### config.mk
export PLATFORM = ihp-sg13g2
export DESIGN_NAME = addsub_issue_ctrl
export DESIGN_NICKNAME = d
export VERILOG_FILES = /design/src/rtl/addsub_issue_ctrl.sv
export SDC_FILE = /design/constraint.sdc
export NUM_CORES = 1
export LEC_CHECK = 0
export BUFFER_PORTS_ARGS = -buffer_cell sg13g2_buf_4
export CAP_MARGIN = 20
export CORE_MARGIN = 24
export CORE_UTILIZATION = 48
export CTS_BUF_LIST = sg13g2_buf_4
export CTS_CLUSTER_SIZE = 8
export DETAILED_ROUTE_END_ITERATION = 8
export GPL_TIMING_DRIVEN = 0
export HOLD_SLACK_MARGIN = 0.03
export PLACE_DENSITY = 0.79
export SYNTH_ARGS = -nofsm -noshare
export SYNTH_HDL_FRONTEND = slang
export SYNTH_SLANG_ARGS = --single-unit
### constraint.sdc
create_clock -name clk -period 1.1 [get_ports clk]
set_input_delay 0.33 -clock clk [delete_from_list [all_inputs] [get_ports clk]]
set_output_delay 0.33 -clock clk [all_outputs]
set_load 0.005 [all_outputs]
### src/rtl/addsub_issue_ctrl.sv
// addsub_issue_ctrl
//   Sequencer that sits in front of, and behind, a combinational WIDTH-bit
//   adder/subtractor (a, b, cin, sel -> o). A request is accepted over a
//   valid/ready handshake. The request's operands are presented to the adder
//   for one cycle. The sum and its status flags are then captured and held on
//   a valid/ready result port until the result is consumed. An internal
//   accumulator tracks the last sum so that ACC_ADD and ACC_SUB chains do not
//   need the running value from the host.
//
//   State table
//     state | meaning
//     IDLE  | ready for a request; operand regs load on accept
//     ISSUE | adder is driven from the operand regs; sum captured at end of cycle
//     HOLD  | result presented; waits for o_res_valid & i_res_ready
//
// Ports
//   clk, rst_n                  clock and asynchronous active-low reset
//   i_in_valid / o_in_ready     request handshake
//   i_in_op                     00 ADD, 01 SUB, 10 ACC_ADD, 11 ACC_SUB
//   i_in_a, i_in_b, i_in_cin    operands (i_in_a is ignored for ACC ops; i_in_cin is ignored for SUB)
//   i_acc_clr                   synchronous accumulator clear
//   o_add_a/b/cin/sel, i_add_o  interface to the external adder
//   o_res_valid / i_res_ready   result handshake
//   o_res_data, o_res_c/v/n/z   captured sum and status flags
module addsub_issue_ctrl #(
    parameter int WIDTH = 16
) (
    input  logic             clk,
    input  logic             rst_n,
    input  logic             i_in_valid,
    output logic             o_in_ready,
    input  logic [1:0]       i_in_op,
    input  logic [WIDTH-1:0] i_in_a,
    input  logic [WIDTH-1:0] i_in_b,
    input  logic             i_in_cin,
    input  logic             i_acc_clr,
    output logic [WIDTH-1:0] o_add_a,
    output logic [WIDTH-1:0] o_add_b,
    output logic             o_add_cin,
    output logic             o_add_sel,
    input  logic [WIDTH-1:0] i_add_o,
    output logic             o_res_valid,
    input  logic             i_res_ready,
    output logic [WIDTH-1:0] o_res_data,
    output logic             o_res_c,
    output logic             o_res_v,
    output logic             o_res_n,
    output logic             o_res_z
);

    typedef enum logic [1:0] {
        IDLE  = 2'd0,
        ISSUE = 2'd1,
        HOLD  = 2'd2
    } state_t;

    state_t r_state;
    state_t w_state_nxt;

    logic w_in_ready;
    logic w_res_valid;
    logic w_accept;
    logic w_capture;
    logic w_consume;

    logic [WIDTH-1:0] r_a;
    logic [WIDTH-1:0] r_b;
    logic             r_cin;
    logic             r_sel;
    logic [WIDTH-1:0] r_acc;

    logic [WIDTH-1:0] r_res_data;
    logic             r_res_c;
    logic             r_res_v;
    logic             r_res_n;
    logic             r_res_z;

    logic [WIDTH-1:0] w_b_eff;
    logic             w_c;
    logic             w_v;

    // State register
    always_ff @(posedge clk or negedge rst_n) begin
        if (!rst_n) begin
            r_state <= IDLE;
        end else begin
            r_state <= w_state_nxt;
        end
    end

    // Next-state logic
    always_comb begin
        w_state_nxt = r_state;
        case (r_state)
            IDLE:    if (i_in_valid)  w_state_nxt = ISSUE;
            ISSUE:                    w_state_nxt = HOLD;
            HOLD:    if (i_res_ready) w_state_nxt = IDLE;
            default:                  w_state_nxt = IDLE;
        endcase
    end

    // State decode
    always_comb begin
        w_in_ready  = 1'b0;
        w_res_valid = 1'b0;
        w_capture   = 1'b0;
        case (r_state)
            IDLE:    w_in_ready  = 1'b1;
            ISSUE:   w_capture   = 1'b1;
            HOLD:    w_res_valid = 1'b1;
            default: w_in_ready  = 1'b0;
        endcase
    end

    assign w_accept  = w_in_ready & i_in_valid;
    assign w_consume = w_res_valid & i_res_ready;

    // Operand registers drive the adder directly. They change only on accept,
    // so the adder inputs keep their last values outside ISSUE.
    always_ff @(posedge clk or negedge rst_n) begin
        if (!rst_n) begin
            r_a   <= '0;
            r_b   <= '0;
            r_cin <= 1'b0;
            r_sel <= 1'b0;
        end else if (w_accept) begin
            r_a   <= i_in_op[1] ? r_acc : i_in_a;
            r_b   <= i_in_b;
            r_sel <= i_in_op[0];
            // A subtract is A + ~B + 1, so the carry-in is forced high for SUB.
            r_cin <= i_in_op[0] ? 1'b1 : i_in_cin;
        end
    end

    // The flags are derived from the operand MSBs and the sum MSB. The
    // adder's carry-out is not available, so it is reconstructed here.
    assign w_b_eff = r_sel ? ~r_b : r_b;
    assign w_c     = (r_a[WIDTH-1] & w_b_eff[WIDTH-1]) |
                     ((r_a[WIDTH-1] ^ w_b_eff[WIDTH-1]) & ~i_add_o[WIDTH-1]);
    assign w_v     = (r_a[WIDTH-1] == w_b_eff[WIDTH-1]) &
                     (i_add_o[WIDTH-1] != r_a[WIDTH-1]);

    always_ff @(posedge clk or negedge rst_n) begin
        if (!rst_n) begin
            r_res_data <= '0;
            r_res_c    <= 1'b0;
            r_res_v    <= 1'b0;
            r_res_n    <= 1'b0;
            r_res_z    <= 1'b0;
        end else if (w_capture) begin
            r_res_data <= i_add_o;
            r_res_c    <= w_c;
            r_res_v    <= w_v;
            r_res_n    <= i_add_o[WIDTH-1];
            r_res_z    <= (i_add_o == '0);
        end
    end

    // A clear overrides the capture. The result port still shows the sum,
    // but the accumulator starts from zero.
    always_ff @(posedge clk or negedge rst_n) begin
        if (!rst_n) begin
            r_acc <= '0;
        end else if (i_acc_clr) begin
            r_acc <= '0;
        end else if (w_capture) begin
            r_acc <= i_add_o;
        end
    end

    assign o_in_ready  = w_in_ready;
    assign o_res_valid = w_res_valid;
    assign o_add_a     = r_a;
    assign o_add_b     = r_b;
    assign o_add_cin   = r_cin;
    assign o_add_sel   = r_sel;
    assign o_res_data  = r_res_data;
    assign o_res_c     = r_res_c;
    assign o_res_v     = r_res_v;
    assign o_res_n     = r_res_n;
    assign o_res_z     = r_res_z;

    // The consume handshake is implied by the HOLD -> IDLE transition.
    logic w_unused;
    assign w_unused = w_consume;

endmodule

==> results of run 1 <==
## critical path: stages
cell and delay [ns]:
sg13g2_buf_4 0.06, sg13g2_buf_1 0.15, sg13g2_buf_1 0.20, sg13g2_buf_1 0.17, sg13g2_buf_1 0.24
## where the power goes
| part | total (mW) | internal, mW | switching, mW |
|---|---|---|---|
| combinational | 2.88 | 1.90 | 0.981 |
| sequential | 5.27 | 4.88 | 0.387 |
| clock | 1.17 | 0.586 | 0.586 |
## logic make-up after synthesis
kind of cell           after synthesis
AO/OA/AOI/OAI                       37
XOR/XNOR                             1
buffers and inverters               32
flip-flops                          71
multiplexers                        51
AND/OR/NAND/NOR                     51
## placed cells by master, fill, tap and decap left out
cell type	count
sg13g2_nand2_1	32
sg13g2_inv_1	27
sg13g2_buf_4	129
sg13g2_or2_1	1
sg13g2_dfrbpq_1	70
sg13g2_nor2b_2	2
sg13g2_mux2_1	46
sg13g2_nor3_1	1
sg13g2_buf_8	4
sg13g2_nand4_1	1
sg13g2_buf_2	7
sg13g2_nor2b_1	1
sg13g2_nor2_1	1
sg13g2_o21ai_1	20
sg13g2_nor2_2	1
sg13g2_nand2b_1	4
sg13g2_nor4_1	3
sg13g2_xor2_1	1
sg13g2_a21oi_1	17
sg13g2_dfrbpq_2	1
sg13g2_nand2_2	4
sg13g2_buf_1	21
sg13g2_mux2_2	5
sg13g2_buf_16	3
## registers in the layout (all words and copies together), names as in the netlist
name,count
o_res_data,16
o_res_c,1
r_state,2
r_acc,16
o_add_cin,1
o_add_b,16
o_add_sel,1
o_res_z,1
o_add_a,16
o_res_v,1
## layout make-up
cell class | count | area [sq um] | area share [%]
Timing Repair Buffer | 133 | 1770 | 23.2
Inverter | 18 | 98.0 | 1.28
Multi-Input combinational cell | 140 | 1710 | 22.3
Buffer | 14 | 299 | 3.91
Clock inverter | 9 | 49.0 | 0.640
Sequential cell | 71 | 3480 | 45.5
Clock buffer | 17 | 247 | 3.22
## cells in the mapped netlist (2+ instances only)
master           count
sg13g2_dfrbpq_1     71
sg13g2_nor2b_1       3
sg13g2_buf_16        3
sg13g2_mux2_2        5
sg13g2_buf_8         4
sg13g2_inv_1        18
sg13g2_nand2_1      35
sg13g2_buf_4         2
sg13g2_o21ai_1      20
sg13g2_mux2_1       46
sg13g2_buf_2         2
sg13g2_a21oi_1      17
sg13g2_nand2b_1      4
sg13g2_buf_1         3
sg13g2_nor4_1        3
## worst max path at each step
| stage | from | to | slack [ns] | cells after the start |
|---|---|---|---|---|
| final | rst_n | o_add_a[3] | 0.06 | 5 |
| after global routing | r_state[0] | r_acc[8] | 0.003 | 6 |
| after CTS | r_state[0] | r_acc[11] | 0.003 | 6 |
| after detailed placement | rst_n | o_add_a[3] | -0.25 | 5 |
| after global placement | rst_n | o_add_cin | 0.08 | 1 |
| after floorplan | i_in_op[1] | o_add_a[15] | 0.20 | 4 |
## routing by layer
metal   global-route usage, %  part of all wire [%]
Metal2                   16.9                    52
Metal3                   12.1                    48
Metal4                      0                  0.11
Metal5                      0                     0
## stage by stage
| step | hold WS (ns) | setup TNS (ns) |
|---|---|---|
| floorplan | 0.270 | 0 |
| global placement | 0.275 | 0 |
| detailed placement | 0.282 | -7.57 |
| CTS | 0.182 | 0 |
| global route | 0.164 | 0 |
| finish | 0.196 | 0 |
## repair_timing
action / 4_1_cts / 5_1_grt
gates resized for setup: 2 / 9
setup buffers: 0 / 1
setup endpoints to repair: 1 / 33
hold buffers: 0 / 0
==> results.txt, run 1 <==
----------------------------------------------------
[Worst hold path]
  Path type of the worst min-delay path ... in2reg
  Worst Hold Launch ... i_acc_clr
  Number of cells traversed by the worst hold path ... 2
  Hold Path Sink ... r_acc[3]

[Timing]
  Slew HR ... 90.6%
  Final clock skew ... 0.00599 ns
  Post-layout worst setup margin ... 0.0573 ns
  Max-slew violation count ... 0
  Setup-failing EPs final ... 0
  Hold Vio Cnt, Final ... 0
  Unrepaired setup endpoints after global routing ... no
  Final period utilization ... a little over nine tenths
  Peak Freq ... between 0.9 and 1 GHz
  Clock period minus worst slack ... ~1.0 ns
  Max-fanout violation count ... 1
  Actual slew at the worst max-slew pin ... 0.235 ns

[Clock network]
  Clock-pin slew on the worst setup and hold paths ... 0.04 ns
  Number of clock sinks ... 71
  Root buffer cell ... sg13g2_buf_4
  CTS max path bufs ... 2
  Number of levels in the clock H-tree ... 4
  Clock tree from TritonCTS ... done
  CTS buffer count ... 17
  Insertion delay of the later-clocked pin in the worst-skew pair ... 0.28 ns

[Yosys]
  Combinational family with the most area after synthesis ... multiplexers
  Synthesized instance count ... between 200 and 250
  Compound-gate portion of the synthesized area ... 6.03%
  Post-Syn Nets ... between 200 and 300
  Simple-Gate Fraction of Synth Area ... 7.33%
  Post-synthesis average cell area ... 22.9 sq um
  Mux share of post-synthesis cell area ... 16.8%
  Portion of synthesized cell area occupied by the leading cell type ... 62.5%
  Xor and xnor area share after synthesis ... less than 1%
  Sequential element share of the synthesized area ... 62.5%
  Post-synthesis cell type count ... 22
  Top cells by area, synth ... sg13g2_dfrbpq_1, sg13g2_mux2_1, sg13g2_nand2_1, sg13g2_o21ai_1, sg13g2_a21oi_1
  Post-synthesis instance area ... between 5000 and 6000 sq um
  Primary flip-flop cell chosen by synthesis mapping ... sg13g2_dfrbpq_1
  Warnings from Yosys ... 1
  Largest area contributor in the netlist ... sg13g2_dfrbpq_1
  Flip-flop and latch count after synthesis ... 71

[Worst setup path]
  Max Fanout on Critical Path ... 8
  Sort of element at the start of the critical path ... input pin
  Critical path class ... in2async
  Worst path required time ... about 1.2 ns
  Reg2Reg Setup Slack ... 0.09 ns
  Critical R2R Capture ... r_acc[8]
  Critical path data arrival time ... 1.14 ns
  Crit. End Element ... async pin
  Logic depth of the worst register-to-register path ... 6
  Critical register-to-register path startpoint ... r_state[0]

[Placed design]
  Placer congestion estimate ... 0.566
  Count of placed standard cells including taps ... 375
  Placed Area ... 7320 sq um
  Setup slack at placement ... -0.250 ns
  Dpl hpwl ... 10.1 mm
  Port bufs ... 110

[Pwr]
  Total Power ... roughly 9.3 mW
  Total power per unit cell area ... around 1200 nW/um^2
  VDD IR max ... 9.86 mV
  LEAKAGE ... 274 nW

[Job]
  Max cap viols ... 0

[Routing]
  Routed wire length per instance ... 30.3 microns
  Metal2 WL ... 6.36 mm
  Total number of vias ... 2190
  Via count normalized by instance count ... about 5.4
  Routed Metal4 length ... 13 microns
  Remaining antenna violation count ... 0
  Metal3 layer wire length in the routed design ... 5.80 mm
  Wire length reported by the detailed router ... 12.2 mm
  Number of detailed-routing iterations run before antenna repair ... 4
  Final routed DRC violation total ... 0
  Initial DRC count ... around 80

[Run status]
  Violations in the final reports ... max-fanout violations
  Outcome ... finished with violations

[Final layout]
  Final design instance area without fill ... 7660 sq um
  Number of standard cells in the final layout excluding fillers ... 402
  Fraction of layout instances using a drive strength above 1 ... approximately 39%
  Antenna diode count ... 0
  Filler cell count ... between 400 and 500
  Number of nets at the end of the flow ... around 450
  Synth-to-Final Area Change ... 37.5%
  Post-layout utilization of the core ... 69.8%

[Floorplan]
  Die area ... 24200 sq um
  Die X-Extent ... between 150 and 200 microns
  Floorplan core area ... 11000 sq um
  Chip Height ... 156 microns
  Boundary Pins ... 112
  FP Rows ... 27
  Tap cell count ... 0
  Initial Utilization ... 50.7%

[GRT]
  Overall global routing resource usage ... a little over 7%
  Pin count of the biggest net entering global routing ... 17
  First-pass GRT wire length ... 18.2 mm
  Number of global-route vias before repair ... between 2000 and 3000
  Antenna violations before repair ... 0
  Remaining global-route overflow ... 0

----------------------------------------------------
Power figures use the tool's default switching activity.
==> run 2: changes to the inputs <==
MAX_ROUTING_LAYER = Metal4   (was unset)
PLACE_DENSITY = 0.78   (was 0.79)
==> run 2 against run 1 <==
The run still ends with max-fanout violations unresolved. Sequential power hardly changed. Power shrank 0.28%. First-iteration DRC count grew 19%. Fmax is 0.89% higher. Die area stayed put. Utilization about the same. Critical path depth did not move. Wire length is 2.4% lower. Clock skew down 0.0015 ns.
==> results.txt, run 2 (synthesis gave the netlist of run 1 again) <==
----------------------------------------------------
[Floorplan]
  Boundary Pins ... 112 (unchanged)
  Die area ... 24200 sq um (unchanged)
  Floorplan core area ... 11000 sq um (unchanged)
  Chip Height ... 156 microns (unchanged)
  Die X-Extent ... 156 microns (unchanged)
  Tap cell count ... 0 (unchanged)
  Initial Utilization ... 50.7% (unchanged)
  FP Rows ... 27 (unchanged)

[Timing]
  Clock period minus worst slack ... 1.03 ns (-0.00918 ns)
  Actual slew at the worst max-slew pin ... 0.245 ns (+0.00939 ns)
  Unrepaired setup endpoints after global routing ... no
  Final period utilization ... 94.0% (-0.83 points)
  Final clock skew ... 0.00447 ns (-0.00151 ns)
  Setup TNS ... 0 ns (unchanged)
  Max-slew violation count ... 0 (unchanged)
  Peak Freq ... 0.968 GHz (+0.89%)
  Max-fanout violation count ... 1 (unchanged)
  Setup-failing EPs final ... 0 (unchanged)
  Post-layout worst setup margin ... 0.0665 ns (+0.00918 ns)
  Hold Vio Cnt, Final ... 0 (unchanged)
  Slew HR ... 90.2% (-0.37 points)
  Smallest hold slack ... 0.201 ns (+0.00511 ns)

[Pwr]
  Combinational group share of total power ... 31.0% (about the same)
  Total power per unit cell area ... 1210 nW/um^2 (-0.21%)
  P_int ... 7.36 mW (about the same)
  Part of the total power dissipated in sequential elements ... 56.5% (about the same)
  VDD IR max ... 9.06 mV (-8.1%)
  Net switching share of the total power ... 20.8% (-0.18 points)
  Total Power ... 9.29 mW (-0.28%)
  Switching power ... 1.93 mW (-1.1%)
  Clock network fraction of design power ... 12.5% (about the same)
  LEAKAGE ... 272 nW (-0.70%)

[Routing]
  Routed Metal4 length ... 39 microns (+200%)
  Routed wire length per instance ... 29.5 microns (-2.4%)
  Remaining antenna violation count ... 0 (unchanged)
  Final routed DRC violation total ... 0 (unchanged)
  Metal3 layer wire length in the routed design ... 5.22 mm (-10%)
  Metal2 WL ... 6.62 mm (+4.1%)
  Via count normalized by instance count ... 5.40 (-0.96%)
  Total number of vias ... 2169 (-0.96%)
  Number of detailed-routing iterations run before antenna repair ... 4 (unchanged)
  Wire length reported by the detailed router ... 11.9 mm (-2.4%)
  Initial DRC count ... 96 (+19%)

[Run status]
  Outcome ... finished with violations
  Violations in the final reports ... max-fanout violations

[Clock network]
  Clock-pin slew on the worst setup and hold paths ... 0.04 ns (about the same)
  CTS buffer count ... 17 (unchanged)
  Hold buffer count at cts ... 0 (unchanged)
  Number of levels in the clock H-tree ... 4 (unchanged)
  Root buffer cell ... sg13g2_buf_4
  Number of clock sinks ... 71 (unchanged)
  Clock tree from TritonCTS ... done
  CTS max path bufs ... 2 (unchanged)
  Insertion delay of the later-clocked pin in the worst-skew pair ... 0.28 ns (about the same)

[Final layout]
  Most common cell after layout, fill and taps aside ... sg13g2_buf_4
  Number of nets at the end of the flow ... 451 (unchanged)
  Antenna diode count ... 0 (unchanged)
  Synth-to-Final Area Change ... 37.4% (about the same)
  Fraction of layout instances using a drive strength above 1 ... 38.8% (unchanged)
  Commonest cells after routing, fill and taps aside ... sg13g2_buf_4, sg13g2_dfrbpq_1, sg13g2_mux2_1
  Number of standard cells in the final layout excluding fillers ... 402 (unchanged)

[Worst setup path]
  Crit. End Element ... async pin
  Critical path class ... in2async
  Worst path required time ... 1.23 ns (+0.03 ns)
  Critical path data arrival time ... 1.16 ns (+0.02 ns)
  Max Fanout on Critical Path ... 8 (unchanged)
  Sort of element at the start of the critical path ... input pin

[GRT]
  Number of global-route vias before repair ... 2437 (-2.8%)
  Pin count of the biggest net entering global routing ... 17 (unchanged)
  Overall global routing resource usage ... 9.51% (+2.4 points)
  First-pass GRT wire length ... 17.7 mm (-3.0%)
  Antenna violations before repair ... 0 (unchanged)
  Remaining global-route overflow ... 0 (unchanged)

[Placed design]
  Dpl hpwl ... 10.0 mm (-1.0%)
  Setup slack at placement ... -0.410 ns (-0.160 ns)
  Placer congestion estimate ... 0.688 (+22%)
  Port bufs ... 110 (unchanged)
  Count of placed standard cells including taps ... 375 (unchanged)

[Worst hold path]
  Path type of the worst min-delay path ... in2reg

[Job]
  Max cap viols ... 0 (unchanged)

----------------------------------------------------
run 2: final timing paths:
kind,slack [ns],to,depth (start not counted),from
min in group asynchronous,0.51,o_add_a[4],3,rst_n
max in group clk,0.07,o_res_valid,2,r_state[1]
hold reg to reg,0.29,o_res_v,2,o_res_v
hold / removal,0.20,r_acc[1],2,i_acc_clr
setup reg to reg,0.08,r_acc[6],6,r_state[0]
setup / recovery,0.07,o_res_data[6],5,rst_n
run 2: layer usage:
metal   share of wire (%)  track usage, %
Metal2                 56            17.7
Metal5                  0               -
Metal4               0.33               0
Metal3                 44            10.6
run 2: layout make-up:
| type | instances | area [sq um] |
|---|---|---|
| Inverter | 18 | 98.0 |
| Multi-Input combinational cell | 140 | 1700 |
| Clock inverter | 9 | 49.0 |
| Clock buffer | 17 | 247 |
| Fill cell | 500 | 3320 |
| Timing Repair Buffer | 133 | 1780 |
| Buffer | 14 | 299 |
| Sequential cell | 71 | 3480 |
run 2: power by group through the flow:
stage          Clock (mW)  Sequential, mW  Combinational [mW]
3_3_place_gp            0            5.27                2.80
5_1_grt              1.31            5.34                3.13
3_5_place_dp            0            5.29                2.92
4_1_cts              1.20            5.26                2.93
6_report             1.16            5.25                2.88
2_1_floorplan           0            5.22                1.31
run 2: what timing repair did:
item	CTS	global route
pin swaps	0	0
gates resized for setup	7	4
setup endpoints to repair	20	30
endpoints found under the hold margin	0	0
setup buffers	0	1
run 2: stage by stage:
step / cell area [sq um] / util, %
floorplan: 5570 / -
global placement: 7170 / 65.3
detailed placement: 7320 / 66.7
CTS: 7640 / 69.6
global route: 7650 / 69.7
finish: 7650 / 69.7
run 2: critical path: stages:
cell and delay, ns:
sg13g2_buf_4 0.06, sg13g2_buf_1 0.13, sg13g2_buf_1 0.24, sg13g2_buf_2 0.22, sg13g2_buf_2 0.18
==> run 3: changes to the inputs <==
CORE_UTILIZATION = 52   (was 48)
PLACE_DENSITY = 0.83   (was 0.78)
==> run 3 against run 2 <==
The run still ends with max-fanout violations unresolved. Utilization increased by 5.5 points. Critical path depth decreased by 3. Sequential share of layout area increased by 0.11 points. Worst setup slack got worse by 0.0067 ns. Combinational power about the same. Via count increased by 1.3%. Clock skew decreased by 0.00050 ns. Critical path type is now reg2out.
==> results.txt, run 3 (synthesis gave the netlist of run 1 again) <==
----------------------------------------------------
[Timing]
  Max-slew violation count ... 0 (unchanged)
  Actual slew at the worst max-slew pin ... 0.243 ns (-0.00153 ns)
  Peak Freq ... 0.961 GHz (-0.65%)
  Slew HR ... 90.3% (about the same)
  Final clock skew ... 0.00397 ns (-0.000502 ns)
  Max-fanout violation count ... 1 (unchanged)
  Unrepaired setup endpoints after global routing ... yes
  Setup-failing EPs final ... 0 (unchanged)
  Hold Vio Cnt, Final ... 0 (unchanged)
  Final period utilization ... 94.6% (+0.61 points)
  Clock period minus worst slack ... 1.04 ns (+0.00674 ns)
  Smallest hold slack ... 0.195 ns (-0.00596 ns)

[Run status]
  Outcome ... finished with violations
  Violations in the final reports ... max-fanout violations

[GRT]
  Pin count of the biggest net entering global routing ... 17 (unchanged)
  Antenna violations before repair ... 0 (unchanged)
  Number of global-route vias before repair ... 2493 (+2.3%)
  Highest-utilization routing layer at the global route stage ... Metal2
  Routing usage on Metal4 ... 0% (unchanged)
  First-pass GRT wire length ... 18.3 mm (+3.3%)
  Overall global routing resource usage ... 10.1% (+0.58 points)
  Global routing usage on Metal3 ... 11.0% (+0.49 points)
  Metal2 routing resource usage after global routing ... 18.9% (+1.3 points)
  Remaining global-route overflow ... 0 (unchanged)

[Worst setup path]
  Max Fanout on Critical Path ... 4 (-4)
  Critical path class ... reg2out
  Worst path required time ... 0.77 ns (-0.46 ns)
  Critical path data arrival time ... 0.71 ns (-0.45 ns)
  Crit. End Element ... output port
  Sort of element at the start of the critical path ... flop

[Clock network]
  Clock-pin slew on the worst setup and hold paths ... 0.04 ns (about the same)
  Number of levels in the clock H-tree ... 4 (unchanged)
  Setup Buffers After CTS ... 0 (unchanged)
  Number of clock sinks ... 71 (unchanged)
  Hold buffer count at cts ... 0 (unchanged)
  Root buffer cell ... sg13g2_buf_4
  Clock tree from TritonCTS ... done
  Insertion delay of the later-clocked pin in the worst-skew pair ... 0.28 ns (about the same)
  Post_cts resized ... 3 (-4)
  CTS max path bufs ... 2 (unchanged)
  CTS buffer count ... 17 (unchanged)

[Placed design]
  Dpl hpwl ... 10.1 mm (+0.57%)
  Placed Area ... 7320 sq um (about the same)
  Port bufs ... 110 (unchanged)
  Placer congestion estimate ... 0.685 (-0.42%)

[Final layout]
  Fraction of layout instances using a drive strength above 1 ... 38.3% (-0.56 points)
  Commonest cells after routing, fill and taps aside ... sg13g2_buf_4, sg13g2_dfrbpq_1, sg13g2_mux2_1
  Most common cell after layout, fill and taps aside ... sg13g2_buf_4
  Final design instance area without fill ... 7630 sq um (-0.24%)
  Post-layout utilization of the core ... 75.3% (+5.5 points)
  Number of nets at the end of the flow ... 449 (-0.44%)
  Synth-to-Final Area Change ... 37.1%
  Antenna diode count ... 0 (unchanged)

[Floorplan]
  Chip Height ... 151 microns (-2.7%)
  Initial Utilization ... 54.9% (+4.2 points)
  FP Rows ... 26 (-3.7%)
  Boundary Pins ... 112 (unchanged)
  Die area ... 22900 sq um (-5.4%)
  Die X-Extent ... 151 microns (-2.7%)
  Tap cell count ... 0 (unchanged)
  Floorplan core area ... 10100 sq um (-7.6%)

[Pwr]
  LEAKAGE ... 224 nW (-18%)
  Total Power ... 9.31 mW (+0.15%)
  VDD IR max ... 7.66 mV (-15%)
  Total power per unit cell area ... 1220 nW/um^2 (+0.38%)

[Routing]
  Number of detailed-routing iterations run before antenna repair ... 4 (unchanged)
  Remaining antenna violation count ... 0 (unchanged)
  Final routed DRC violation total ... 0 (unchanged)
  Wire length reported by the detailed router ... 12.0 mm (+0.92%)
  Via count normalized by instance count ... 5.50 (+1.8%)
  Initial DRC count ... 98 (+2.1%)
  Total number of vias ... 2198 (+1.3%)
  Routed wire length per instance ... 30.0 microns (+1.4%)

[Worst hold path]
  Path type of the worst min-delay path ... in2reg

[Job]
  Max cap viols ... 0 (unchanged)

----------------------------------------------------
## run 3: layout make-up
cell class                      instances  area, sq um
Multi-Input combinational cell        140         1700
Timing Repair Buffer                  131         1760
Buffer                                 14          299
Inverter                               18         98.0
Clock inverter                          9         49.0
Sequential cell                        71         3480
Clock buffer                           17          247
Fill cell                             427         2510
## run 3: path summary, 6_finish.rpt
check,start,end,slack [ns],depth (start not counted)
setup / recovery,r_state[1],o_res_valid,0.06,2
setup reg to reg,r_state[0],o_add_a[3],0.07,6
hold / removal,i_acc_clr,r_acc[15],0.19,2
max in group asynchronous,rst_n,o_add_b[0],0.07,4
min in group asynchronous,rst_n,r_acc[7],0.38,2
hold reg to reg,o_res_c,o_res_c,0.29,2
## run 3: worst max-delay path, stage by stage (launching register included)
cell,delay [ns]
sg13g2_dfrbpq_2,0.21
sg13g2_nor2b_2,0.12
sg13g2_buf_4,0.10
## run 3: metal layers
layer	part of all wire, %	routed length, microns	up-vias
Metal4	0.80	96	0
Metal5	0	0	-
Metal2	56	6680	993
Metal1	-	-	1185
Metal3	43	5210	20
## run 3: report_power, final
part	switching [mW]	internal, mW	total [mW]
Clock	0.585	0.586	1.17
Sequential	0.378	4.88	5.26
Combinational	0.989	1.89	2.88
## run 3: stage by stage
stage	TNS [ns]	instances	worst slack, ns
floorplan	0	243	0.205
global placement	0	353	0.0757
detailed placement	-6.92	374	-0.232
CTS	0	400	0.0239
global route	-0.00846	400	-0.00470
finish	0	400	0.0597
